--- src/rtl/sram_arbiter.sv ---
// Two-port arbiter/sequencer for a 64Kx8 single-port synchronous SRAM.
// Define SRAM_ARB_FIXED_PRIO_EN for fixed port-0 priority; default is round-robin.
module sram_arbiter #(
  parameter int unsigned ADDR_W = 16,
  parameter int unsigned DATA_W = 8
) (
  input  logic              clk,
  input  logic              rst,
  input  logic              i_req0,
  input  logic              i_req1,
  input  logic              i_we0,
  input  logic              i_we1,
  input  logic [ADDR_W-1:0] i_addr0,
  input  logic [ADDR_W-1:0] i_addr1,
  input  logic [DATA_W-1:0] i_wdata0,
  input  logic [DATA_W-1:0] i_wdata1,
  output logic              o_gnt0,
  output logic              o_gnt1,
  output logic              o_rvalid0,
  output logic              o_rvalid1,
  output logic [DATA_W-1:0] o_rdata0,
  output logic [DATA_W-1:0] o_rdata1,
  output logic              o_busy,
  output logic [ADDR_W-1:0] o_sram_address,
  output logic [DATA_W-1:0] o_sram_data_in,
  output logic              o_sram_we,
  output logic              o_sram_re,
  input  logic [DATA_W-1:0] i_sram_data_out
);

  typedef enum logic [1:0] {
    StIdle,
    StIssue,
    StCapture
  } state_e;

  state_e              r_state, w_state;
  logic                r_port, w_port;
  logic                r_gnt0, w_gnt0;
  logic                r_gnt1, w_gnt1;
  logic                r_rvalid0, w_rvalid0;
  logic                r_rvalid1, w_rvalid1;
  logic [DATA_W-1:0]   r_rdata0, w_rdata0;
  logic [DATA_W-1:0]   r_rdata1, w_rdata1;
  logic                r_busy, w_busy;
  logic [ADDR_W-1:0]   r_addr, w_addr;
  logic [DATA_W-1:0]   r_din, w_din;
  logic                r_we, w_we;
  logic                r_re, w_re;
  logic                w_pick1;
  logic                w_wr;

`ifdef SRAM_ARB_FIXED_PRIO_EN
  assign w_pick1 = i_req1 & ~i_req0;
`else
  logic r_last_gnt;

  // On a tie the port that was not granted last time wins.
  assign w_pick1 = i_req1 & (~i_req0 | ~r_last_gnt);

  always_ff @(posedge clk or posedge rst) begin
    if (rst) begin
      r_last_gnt <= 1'b1;
    end else if (w_gnt0 | w_gnt1) begin
      r_last_gnt <= w_pick1;
    end
  end
`endif

  always_comb begin
    w_state   = r_state;
    w_port    = r_port;
    w_gnt0    = 1'b0;
    w_gnt1    = 1'b0;
    w_rvalid0 = 1'b0;
    w_rvalid1 = 1'b0;
    w_rdata0  = r_rdata0;
    w_rdata1  = r_rdata1;
    w_addr    = r_addr;
    w_din     = r_din;
    w_we      = 1'b0;
    w_re      = 1'b0;
    w_wr      = 1'b0;
    case (r_state)
      StIdle: begin
        if (i_req0 | i_req1) begin
          w_port  = w_pick1;
          w_addr  = w_pick1 ? i_addr1 : i_addr0;
          w_din   = w_pick1 ? i_wdata1 : i_wdata0;
          w_wr    = w_pick1 ? i_we1 : i_we0;
          w_we    = w_wr;
          w_re    = ~w_wr;
          w_gnt0  = ~w_pick1;
          w_gnt1  = w_pick1;
          w_state = StIssue;
        end
      end
      StIssue: begin
        w_state = r_we ? StIdle : StCapture;
      end
      StCapture: begin
        // SRAM output is only driven in this cycle, so capture it now.
        if (r_port) begin
          w_rdata1  = i_sram_data_out;
          w_rvalid1 = 1'b1;
        end else begin
          w_rdata0  = i_sram_data_out;
          w_rvalid0 = 1'b1;
        end
        w_state = StIdle;
      end
      default: begin
        w_state = StIdle;
      end
    endcase
    w_busy = (w_state != StIdle);
  end

  always_ff @(posedge clk or posedge rst) begin
    if (rst) begin
      r_state   <= StIdle;
      r_port    <= 1'b0;
      r_gnt0    <= 1'b0;
      r_gnt1    <= 1'b0;
      r_rvalid0 <= 1'b0;
      r_rvalid1 <= 1'b0;
      r_rdata0  <= '0;
      r_rdata1  <= '0;
      r_busy    <= 1'b0;
      r_addr    <= '0;
      r_din     <= '0;
      r_we      <= 1'b0;
      r_re      <= 1'b0;
    end else begin
      r_state   <= w_state;
      r_port    <= w_port;
      r_gnt0    <= w_gnt0;
      r_gnt1    <= w_gnt1;
      r_rvalid0 <= w_rvalid0;
      r_rvalid1 <= w_rvalid1;
      r_rdata0  <= w_rdata0;
      r_rdata1  <= w_rdata1;
      r_busy    <= w_busy;
      r_addr    <= w_addr;
      r_din     <= w_din;
      r_we      <= w_we;
      r_re      <= w_re;
    end
  end

  assign o_gnt0         = r_gnt0;
  assign o_gnt1         = r_gnt1;
  assign o_rvalid0      = r_rvalid0;
  assign o_rvalid1      = r_rvalid1;
  assign o_rdata0       = r_rdata0;
  assign o_rdata1       = r_rdata1;
  assign o_busy         = r_busy;
  assign o_sram_address = r_addr;
  assign o_sram_data_in = r_din;
  assign o_sram_we      = r_we;
  assign o_sram_re      = r_re;

endmodule

--- config.mk ---
export PLATFORM = ihp-sg13g2
export DESIGN_NAME = sram_arbiter
export DESIGN_NICKNAME = d
export VERILOG_FILES = /design/src/rtl/sram_arbiter.sv
export SDC_FILE = /design/constraint.sdc
export NUM_CORES = 1
export LEC_CHECK = 0
export BUFFER_PORTS_ARGS = -buffer_cell sg13g2_buf_2
export CAP_MARGIN = 20
export CORE_MARGIN = 22
export CORE_UTILIZATION = 51
export DETAILED_ROUTE_END_ITERATION = 7
export PLACE_DENSITY_LB_ADDON = 0.15
export SLEW_MARGIN = 20
export SYNTH_ARGS = -nofsm -noshare
export SYNTH_HDL_FRONTEND = slang
export SYNTH_SLANG_ARGS = --single-unit
export TNS_END_PERCENT = 5
--- constraint.sdc ---
create_clock -name clk -period 2.2 [get_ports clk]
set_clock_uncertainty 0.15 [all_clocks]
set_input_delay 0 -clock clk [delete_from_list [all_inputs] [get_ports clk]]
set_output_delay 0 -clock clk [all_outputs]
set_load 0.01 [all_outputs]
==> flow_summary.yaml, run 1 <==
place:
  gp_congestion: 0.5468
  port_buffers: 108
  place_inst: 317
  dp_hpwl_um: 7428
routing:
  drtAntennaViolNets: 0
  wire_per_inst_um: 25.37
  drt-pass1-iter-count: 4
  wl_metal4_um: 83
  vias_per_cell: 5.126
  metal3WireLength_um: 3893
  wl_metal2_um: 6068
  route.detailed.drc: 0
  drt_iter0_markers: 119
  wirelength_um: 10050
  vias: 2030
clock_tree:
  cts-buffers-inserted: 9
  clk_latency_ns: 0.22
  clockRootBuffer: "buf_4"
  cts_tree: "built"
  clk_pin_slew_worst_paths_ns: 0.05
  clockBufferDepth: 2
  cts_resized: 0
  clock_sinks: 51
  htreeDepth: 3
sta:
  fin_crit_sh: 0.8174
  rsz0062_at_grt: "no"
  setup_tns_ns: 0
  period_minus_slack_ns: 1.798
  fmax_mhz: 556.1
  hold_viol: 0
  holdWs_ns: 0.02486
  worstMarginPinSlew_ns: 0.2952
  maxSlewViolCount: 0
  drv_fanout: 0
  setup_viol: 0
  maxSlewHeadroom: 0.8823
synth:
  yosys.area.top_type: "dfrbpq_1"
  yosysSeqAreaShare: 0.6304
  postSynthCellCount: 198
  yosys-top-cells-area: "dfrbpq_1, mux2_1, a22oi_1"
  synth_area_um2: 3964
  yosys.area.top_type_share: 0.6304
  ys_ff_latch: 51
  yosysWarnings: 1
  synth_nets: 260
  synth_area_per_cell_um2: 20.02
  synth.distinct_cells: 20
grt:
  track_usage: 0.07888
  grt_remaining_overflow: 0
  grt_max_degree: 9
  first_global_vias: 2136
  grt_pass1_wl_um: 15140
  antenna_found_initial: 0
finish:
  fin_nets: 455
  mostFrequentLayoutCell: "buf_2"
  num_antenna_cells: 0
  stdcell_count: 396
  drive_gt1_frac: 0.3056
  final_cell_mix: "buf_2, dlygate4sd3_1, dfrbpq_1, inv_1, nand2_1"
  area_growth_syn_to_layout_pct: 55.29
  finalCoreUtilization: 0.8061
floorplan:
  core-area_um2: 7637
  fp.dieW_um: 132.2
  io_pins: 109
  die_h_um: 132.2
  start_util: 0.5191
  die-area_um2: 17470
  row_count: 23
  taps: 0
power_and_ir_drop:
  ir_drop_uv: 7159
  power_density_nw_per_um2: 602.4
  p_leak_nw: 150.0
hold_path:
  min_path_type: "in2reg"
critical_path:
  crit_fanout: 8
  startpoint_type: "flop"
  required_ns: 2.16
  critPathArrivalTime_ns: 1.76
  path_class: "reg2reg"
  worstSetupEndpointType: "flop"
status:
  status: "finished, final reports clean"
job:
  maxCapViolations: 0
synth_stat cells (all sizes together):
cell    count
dfrbpq     51
inv        26
nand2      26
a22oi      24
a21oi      22
mux2       17
buf        13
nor2        5
and2        4
a21o        2
nand2b      2
nor2b       2
o21ai       2
nor3        1
or2         1
per-stage QoR:
stage / total power (W) / area [um^2] / setup WS [ns]
2_1_floorplan: 0.002544 / 3964 / 0.9498
3_3_place_gp: 0.002970 / 4937 / 0.8883
3_5_place_dp: 0.002999 / 4937 / 0.8103
4_1_cts: 0.003712 / 6156 / 0.4191
5_1_grt: 0.003898 / 6156 / 0.2542
6_report: 0.003709 / 6156 / 0.4018
sequential cells by signal, indices dropped and copies added, names as in the netlist:
name	count
o_sram_re	1
o_rdata1	8
o_rvalid0	1
o_gnt1	1
o_gnt0	1
o_busy	1
r_last_gnt	1
o_sram_we	1
r_port	1
o_rdata0	8
o_sram_address	16
o_sram_data_in	8
r_state	2
o_rvalid1	1
routing by layer:
layer,GRT usage,part of all wire,vias to the layer above
Metal5,0,0,-
Metal4,0,0.0083,0
Metal2,0.2216,0.60,908
Metal1,-,-,1096
Metal3,0.1084,0.39,26
power by group:
part | internal [W] | switching [W]
clock network | 0.000158 | 0.000196
registers | 0.00185 | 0.000134
logic | 0.000822 | 0.000551
total | 0.00283 | 0.000882
critical path, cell delays in order, from the launching register on:
cell and delay [ns]:
dfrbpq_1 0.20, nor2_2 0.09, nand2b_1 0.19, buf_2 0.18
buf_1 0.15, buf_1 0.17, a21oi_1 0.11, a22oi_1 0.07
dlygate4sd3_1 0.39
final timing paths:
path | slack (ns) | cells past startpoint | start | end
max | 0.40 | 8 | r_state[0]$_DFF_PP0_ | o_sram_data_in[2]$_DFFE_PP0P_
min | 0.02 | 4 | i_req0 | o_gnt0$_DFF_PP0_
max reg2reg | 0.40 | 8 | r_state[0]$_DFF_PP0_ | o_sram_data_in[2]$_DFFE_PP0P_
min reg2reg | 0.12 | 1 | o_sram_we$_DFF_PP0_ | r_state[1]$_DFF_PP0_
max in group asynchronous | 0.99 | 6 | rst | o_rdata1[7]$_DFFE_PP0P_
min in group asynchronous | 0.29 | 3 | rst | o_sram_data_in[6]$_DFFE_PP0P_
logic make-up (layout without fill, tap and decap cells):
kind of cell    after synthesis  after routing  synth area share
flops                        51             51            0.6304
compound gates               50             50            0.1270
simple gates                 41             41           0.08286
mux                          17             17           0.07782
buf+inv                      39            237           0.08194
layout make-up:
class / count / area [um^2]
clock inverter: 5 / 27.22
multi-input combinational: 108 / 1141
fill: 306 / 1481
clock buffer: 9 / 130.6
inverter: 26 / 141.5
timing repair buffer: 197 / 2217
sequential: 51 / 2498
timing repair:
item                      in CTS  in global routing
setup buffers                  0                  0
hold buffers                  65                  0
hold endpoints to repair      46                  0
Note: power is estimated with default switching activity, not from simulation.
==> run 2: changes to the inputs <==
--- a/config.mk
+++ b/config.mk
@@ -5,10 +5,11 @@
 export SDC_FILE = /design/constraint.sdc
 export NUM_CORES = 1
 export LEC_CHECK = 0
+export ABC_AREA = 1
 export BUFFER_PORTS_ARGS = -buffer_cell sg13g2_buf_2
 export CAP_MARGIN = 20
 export CORE_MARGIN = 22
-export CORE_UTILIZATION = 51
+export CORE_UTILIZATION = 49
 export DETAILED_ROUTE_END_ITERATION = 7
 export PLACE_DENSITY_LB_ADDON = 0.15
 export SLEW_MARGIN = 20
==> constraint.sdc (replaced) <==
create_clock -name clk -period 1.8 [get_ports clk]
set_clock_uncertainty 0.15 [all_clocks]
set_input_delay 0 -clock clk [delete_from_list [all_inputs] [get_ports clk]]
set_output_delay 0 -clock clk [all_outputs]
set_load 0.01 [all_outputs]
==> flow_summary.yaml, run 2 <==
finish:
  largest_register_ffs: 16
  regArea_um2: 2498
  fin_nets: 495
  stdcell_count: 436
  area_growth_syn_to_layout_pct: 50.84
  postLayoutCellArea_um2: 6369
  nFillCells: 375
  final_cell_mix: "buf_2, dlygate4sd3_1, dfrbpq_1, nand3_1, nand2_1"
  drive_gt1_frac: 0.3073
  num_antenna_cells: 0
  mostFrequentLayoutCell: "buf_2"
  multi_input_area_um2: 1335
synth:
  synthTopCellsByCount: "dfrbpq_1, nand3_1, nand2_1"
  yosysWarnings: 1
  synth.most_common_cell: "dfrbpq_1"
  synth.mux.area_fraction: 0
  synth_area_um2: 4222
  yosys.area.top_type: "dfrbpq_1"
  yosysSeqAreaShare: 0.5917
  synth_area_per_cell_um2: 18.12
  postSynthCellCount: 233
  synth_compound_area_frac: 0.03868
  yosys-top-cells-area: "dfrbpq_1, nand3_1, nand2_1"
  synth_nets: 295
  ys_ff_latch: 51
  synth_xor_area_frac: 0
  yosys.area.top_type_share: 0.5917
  yosys.area_share.simple: 0.2776
  synth.distinct_cells: 21
  ys.flop_type: "dfrbpq_1"
  synth_comb_area_leader: "simple AND/OR/NAND/NOR gates"
grt:
  grt_remaining_overflow: 0
  grt_util_metal2: 0.2271
  antenna_found_initial: 0
  use_metal3: 0.1216
  grt_pass1_wl_um: 17710
  first_global_vias: 2525
  top_usage_layer: "Metal2"
  track_usage: 0.08404
  grt_max_degree: 9
  grtUsagemetal4: 0.001233
critical_path:
  critPathArrivalTime_ns: 1.64
  path_class: "reg2reg"
  worstSetupEndpointType: "flop"
  crit_fanout: 8
  startpoint_type: "flop"
  required_ns: 1.76
sta:
  period_minus_slack_ns: 1.681
  rsz0062_at_grt: "no"
  setup_ws_ns: 0.1192
  maxSlewViolCount: 0
  maxSlewHeadroom: 0.9079
  fmax_mhz: 595.0
  hold_viol: 0
  worstMarginPinSlew_ns: 0.2308
  setup_viol: 0
  setup_tns_ns: 0
  drv_fanout: 0
  fin_crit_sh: 0.9338
hold_path:
  min_path_type: "in2reg"
routing:
  vias_per_cell: 5.454
  drt_iter0_markers: 164
  drtAntennaViolNets: 0
  wire_per_inst_um: 26.04
  route.detailed.drc: 0
  vias: 2378
  wirelength_um: 11350
  drt-pass1-iter-count: 5
clock_tree:
  cts_tree: "built"
  cts-buffers-inserted: 9
  clk_latency_ns: 0.23
  htreeDepth: 3
  clk_pin_slew_worst_paths_ns: 0.05
  clockBufferDepth: 2
  clock_sinks: 51
  clockRootBuffer: "buf_4"
power_and_ir_drop:
  power_density_nw_per_um2: 740.0
  p_leak_nw: 179.1
  ir_drop_uv: 8888
place:
  place_inst: 358
  place_area_um2: 5164
  port_buffers: 108
  dp_hpwl_um: 8286
  place_ws_ns: 0.5803
  gp_congestion: 0.5651
floorplan:
  io_pins: 109
  taps: 0
  row_count: 24
  die_h_um: 136.8
  die-area_um2: 18720
  start_util: 0.5024
  core-area_um2: 8404
  fp.dieW_um: 136.8
status:
  status: "finished, final reports clean"
job:
  maxCapViolations: 0
## run 2: changes by cell type in the layout (fill, tap and decap cells not counted), sizes merged, moves of 2 or more
cell   delta
nand4    +24
nand2    +20
a21oi    -22
a22oi    -24
and2      -3
o21ai    +16
nand3    +49
mux2     -17
a21o      -2
inv       -8
buf       +9
## run 2: cell type report
class / count / area share
flip-flops and latches: 51 / 0.3923
inverters: 18 / 0.01709
repair buffers: 205 / 0.3561
clock inverters: 5 / 0.004274
multi-input cells: 148 / 0.2097
clock buffers: 9 / 0.02051
## run 2: repair_timing
| item | CTS | global route |
|---|---|---|
| resized for setup | 0 | 1 |
| endpoints found under the hold margin | 47 | 0 |
| setup buffers | 0 | 0 |
| setup endpoints to repair | 0 | 1 |
| hold buffers | 64 | 0 |
## run 2: logic make-up after synthesis
| kind of cell | Yosys count |
|---|---|
| AO/OA/AOI/OAI | 18 |
| AND/OR/NAND/NOR | 130 |
| buffers and inverters | 34 |
| flip-flops | 51 |
## run 2: path summary, 6_finish.rpt
path | startpoint | slack (ns) | end | cells past startpoint
max | r_state[0]$_DFF_PP0_ | 0.12 | o_sram_data_in[5]$_DFFE_PP0P_ | 8
min | i_req0 | 0.04 | r_state[0]$_DFF_PP0_ | 4
max reg2reg | r_state[0]$_DFF_PP0_ | 0.12 | o_sram_data_in[5]$_DFFE_PP0P_ | 8
min reg2reg | o_rdata1[3]$_DFFE_PP0P_ | 0.14 | o_rdata1[3]$_DFFE_PP0P_ | 2
max in group asynchronous | rst | 0.69 | o_sram_address[15]$_DFFE_PP0P_ | 5
min in group asynchronous | rst | 0.33 | o_busy$_DFF_PP0_ | 3
## run 2: layer usage
metal | wire length (um) | up-vias | share of wire
Metal5 | 39 | - | 0.0034
Metal1 | - | 1239 | -
Metal2 | 6192 | 1093 | 0.55
Metal3 | 4854 | 44 | 0.43
Metal4 | 267 | 2 | 0.024
## run 2: report_power, final
group,switching [W],internal [W]
combinational,0.000840,0.000989
sequential,0.000175,0.00227
clock,0.000245,0.000193
total,0.00126,0.00345
## run 2: critical path, cell delays in order, from the launching register on
cell	delay, ns
dfrbpq_1	0.22
inv_2	0.04
nand2_1	0.05
nor2_2	0.10
buf_2	0.15
nand3_1	0.07
dlygate4sd3_1	0.39
nand3_1	0.03
dlygate4sd3_1	0.36
## run 2: per-stage QoR
stage          hold WS, ns  utilization  total power, W
2_1_floorplan     -0.02755            -        0.003291
3_3_place_gp       0.03994       0.6144        0.003758
3_5_place_dp       0.04439       0.6144        0.003817
4_1_cts            0.03111       0.7576        0.004717
5_1_grt            0.04916       0.7578        0.004974
6_report           0.03606       0.7578        0.004713
==> run 3: changes to the inputs <==
--- a/config.mk
+++ b/config.mk
@@ -11,6 +11,7 @@
 export CORE_MARGIN = 22
 export CORE_UTILIZATION = 49
 export DETAILED_ROUTE_END_ITERATION = 7
+export HOLD_SLACK_MARGIN = 0.12
 export PLACE_DENSITY_LB_ADDON = 0.15
 export SLEW_MARGIN = 20
 export SYNTH_ARGS = -nofsm -noshare
==> flow_summary.yaml, run 3 (synthesized netlist as in run 2, its figures left out) <==
critical_path:
  cp_slowest_stage_delay_ns: 0.41
  path_class: "reg2reg"
  worstSetupEndpointType: "flop"
  critPathBufInv: 4
  crit_fanout: 8
  critPathArrivalTime_ns: 1.69
  reg2reg_slack_ns: 0.07
  crit_family: "buffers and inverters"
  startpoint_type: "flop"
  required_ns: 1.76
  crit_chain: "inv_2, nand2_1, nor2_2, buf_4, nand3_1, dlygate4sd3_1, nand3_1, dlygate4sd3_1"
  slowest_stage: "dlygate4sd3_1"
job:
  maxCapViolations: 0
sta:
  hold_viol: 0
  fmax_mhz: 579.3
  maxSlewViolCount: 0
  rsz0062_at_grt: "no"
  holdWs_ns: 0.1418
  period_minus_slack_ns: 1.726
  worstMarginPinSlew_ns: 0.2279
  drv_fanout: 0
  fin_crit_sh: 0.9590
  setup_tns_ns: 0
  maxSlewHeadroom: 0.9091
  setup_viol: 0
floorplan:
  row_count: 24
  start_util: 0.5024
  die_h_um: 136.8
  taps: 0
  die-area_um2: 18720
  core-area_um2: 8404
  io_pins: 109
  fp.dieW_um: 136.8
grt:
  first_global_vias: 2581
  antenna_found_initial: 0
  grt_max_degree: 9
  grt_pass1_wl_um: 18340
  track_usage: 0.08728
  grt_remaining_overflow: 0
routing:
  drtAntennaViolNets: 0
  vias: 2508
  vias_per_cell: 5.611
  drt_iter0_markers: 230
  drt-pass1-iter-count: 4
  wirelength_um: 11990
  wire_per_inst_um: 26.81
  route.detailed.drc: 0
finish:
  mostFrequentLayoutCell: "buf_2"
  fin_nets: 506
  area_growth_syn_to_layout_pct: 54.96
  num_antenna_cells: 0
  largest_register_ffs: 16
  regArea_um2: 2498
  postLayoutCellArea_um2: 6543
  drive_gt1_frac: 0.3020
  multi_input_area_um2: 1335
  nFillCells: 359
  finalCoreUtilization: 0.7785
  final_cell_mix: "buf_2, dlygate4sd3_1, dfrbpq_1, nand3_1, nand2_1"
power_and_ir_drop:
  pwr-share-comb: 0.388
  p_int_w: 0.003433
  p_switching_w: 0.001289
  clockPowerShare: 0.093
  p_sw_frac: 0.2729
  seq_power_share: 0.519
  power_density_nw_per_um2: 721.6
  ir_drop_uv: 6608
  p_leak_nw: 172.6
clock_tree:
  cts-buffers-inserted: 9
  clk_pin_slew_worst_paths_ns: 0.05
  clock_sinks: 51
  cts_tree: "built"
  clockBufferDepth: 2
  htreeDepth: 3
  clockRootBuffer: "buf_4"
  clk_latency_ns: 0.23
place:
  gp_congestion: 0.5651
  place_area_um2: 5164
  port_buffers: 108
  dp_hpwl_um: 8286
status:
  status: "finished, final reports clean"
hold_path:
  min_path_type: "reg2reg"
==> run 3: metrics by stage <==
stage / cells / power, W / setup WS [ns]
after floorplan: 233 / 0.003291 / 0.5498
after global placement: 358 / 0.003758 / 0.6185
after detailed placement: 358 / 0.003817 / 0.5803
after CTS: 445 / 0.004684 / 0.04998
after global routing: 447 / 0.004964 / 0.008909
final: 447 / 0.004721 / 0.07374
==> run 3: worst register-to-register path: cells and delay by family (launching register included) <==
kind | cells | stage delay (ns)
DFF | 1 | 0.21
and+or+nand+nor | 4 | 0.29
buffers and inverters | 4 | 0.96
==> run 3: power groups by stage <==
stage               Combinational (W)  Clock [W]  Sequential, W
floorplan                    0.000758          0        0.00253
global placement              0.00131          0        0.00245
detailed placement            0.00136          0        0.00246
CTS                           0.00179   0.000454        0.00245
global route                  0.00199   0.000494        0.00248
finish                        0.00183   0.000440        0.00245
==> run 3: worst paths after layout <==
path / start / end / depth (start not counted)
max reg2reg: r_state[1]$_DFF_PP0_ / o_sram_data_in[5]$_DFFE_PP0P_ / 8
max in group asynchronous: rst / o_sram_address[15]$_DFFE_PP0P_ / 5
min reg2reg: o_rdata1[3]$_DFFE_PP0P_ / o_rdata1[3]$_DFFE_PP0P_ / 2
max: r_state[1]$_DFF_PP0_ / o_sram_data_in[5]$_DFFE_PP0P_ / 8
min: o_rdata1[3]$_DFFE_PP0P_ / o_rdata1[3]$_DFFE_PP0P_ / 2
min in group asynchronous: rst / o_busy$_DFF_PP0_ / 3
==> run 3: final cells by class <==
type	count	area share
multi-input combinational	148	0.2041
inverter	18	0.01664
sequential	51	0.3819
timing repair buffer	216	0.3733
clock buffer	9	0.01997
clock inverter	5	0.004160
==> run 3: per-layer routing <==
layer / global-route usage / wire, um
Metal2: 0.2390 / 6516
Metal3: 0.1232 / 4993
Metal4: 0.002219 / 475
Metal5: 0 / 0
==> run 3: what timing repair did <==
action	CTS	global route
resized for setup	0	4
setup buffers	0	2
endpoints found under the hold margin	50	0
setup endpoints to repair	0	4
hold buffers	73	0
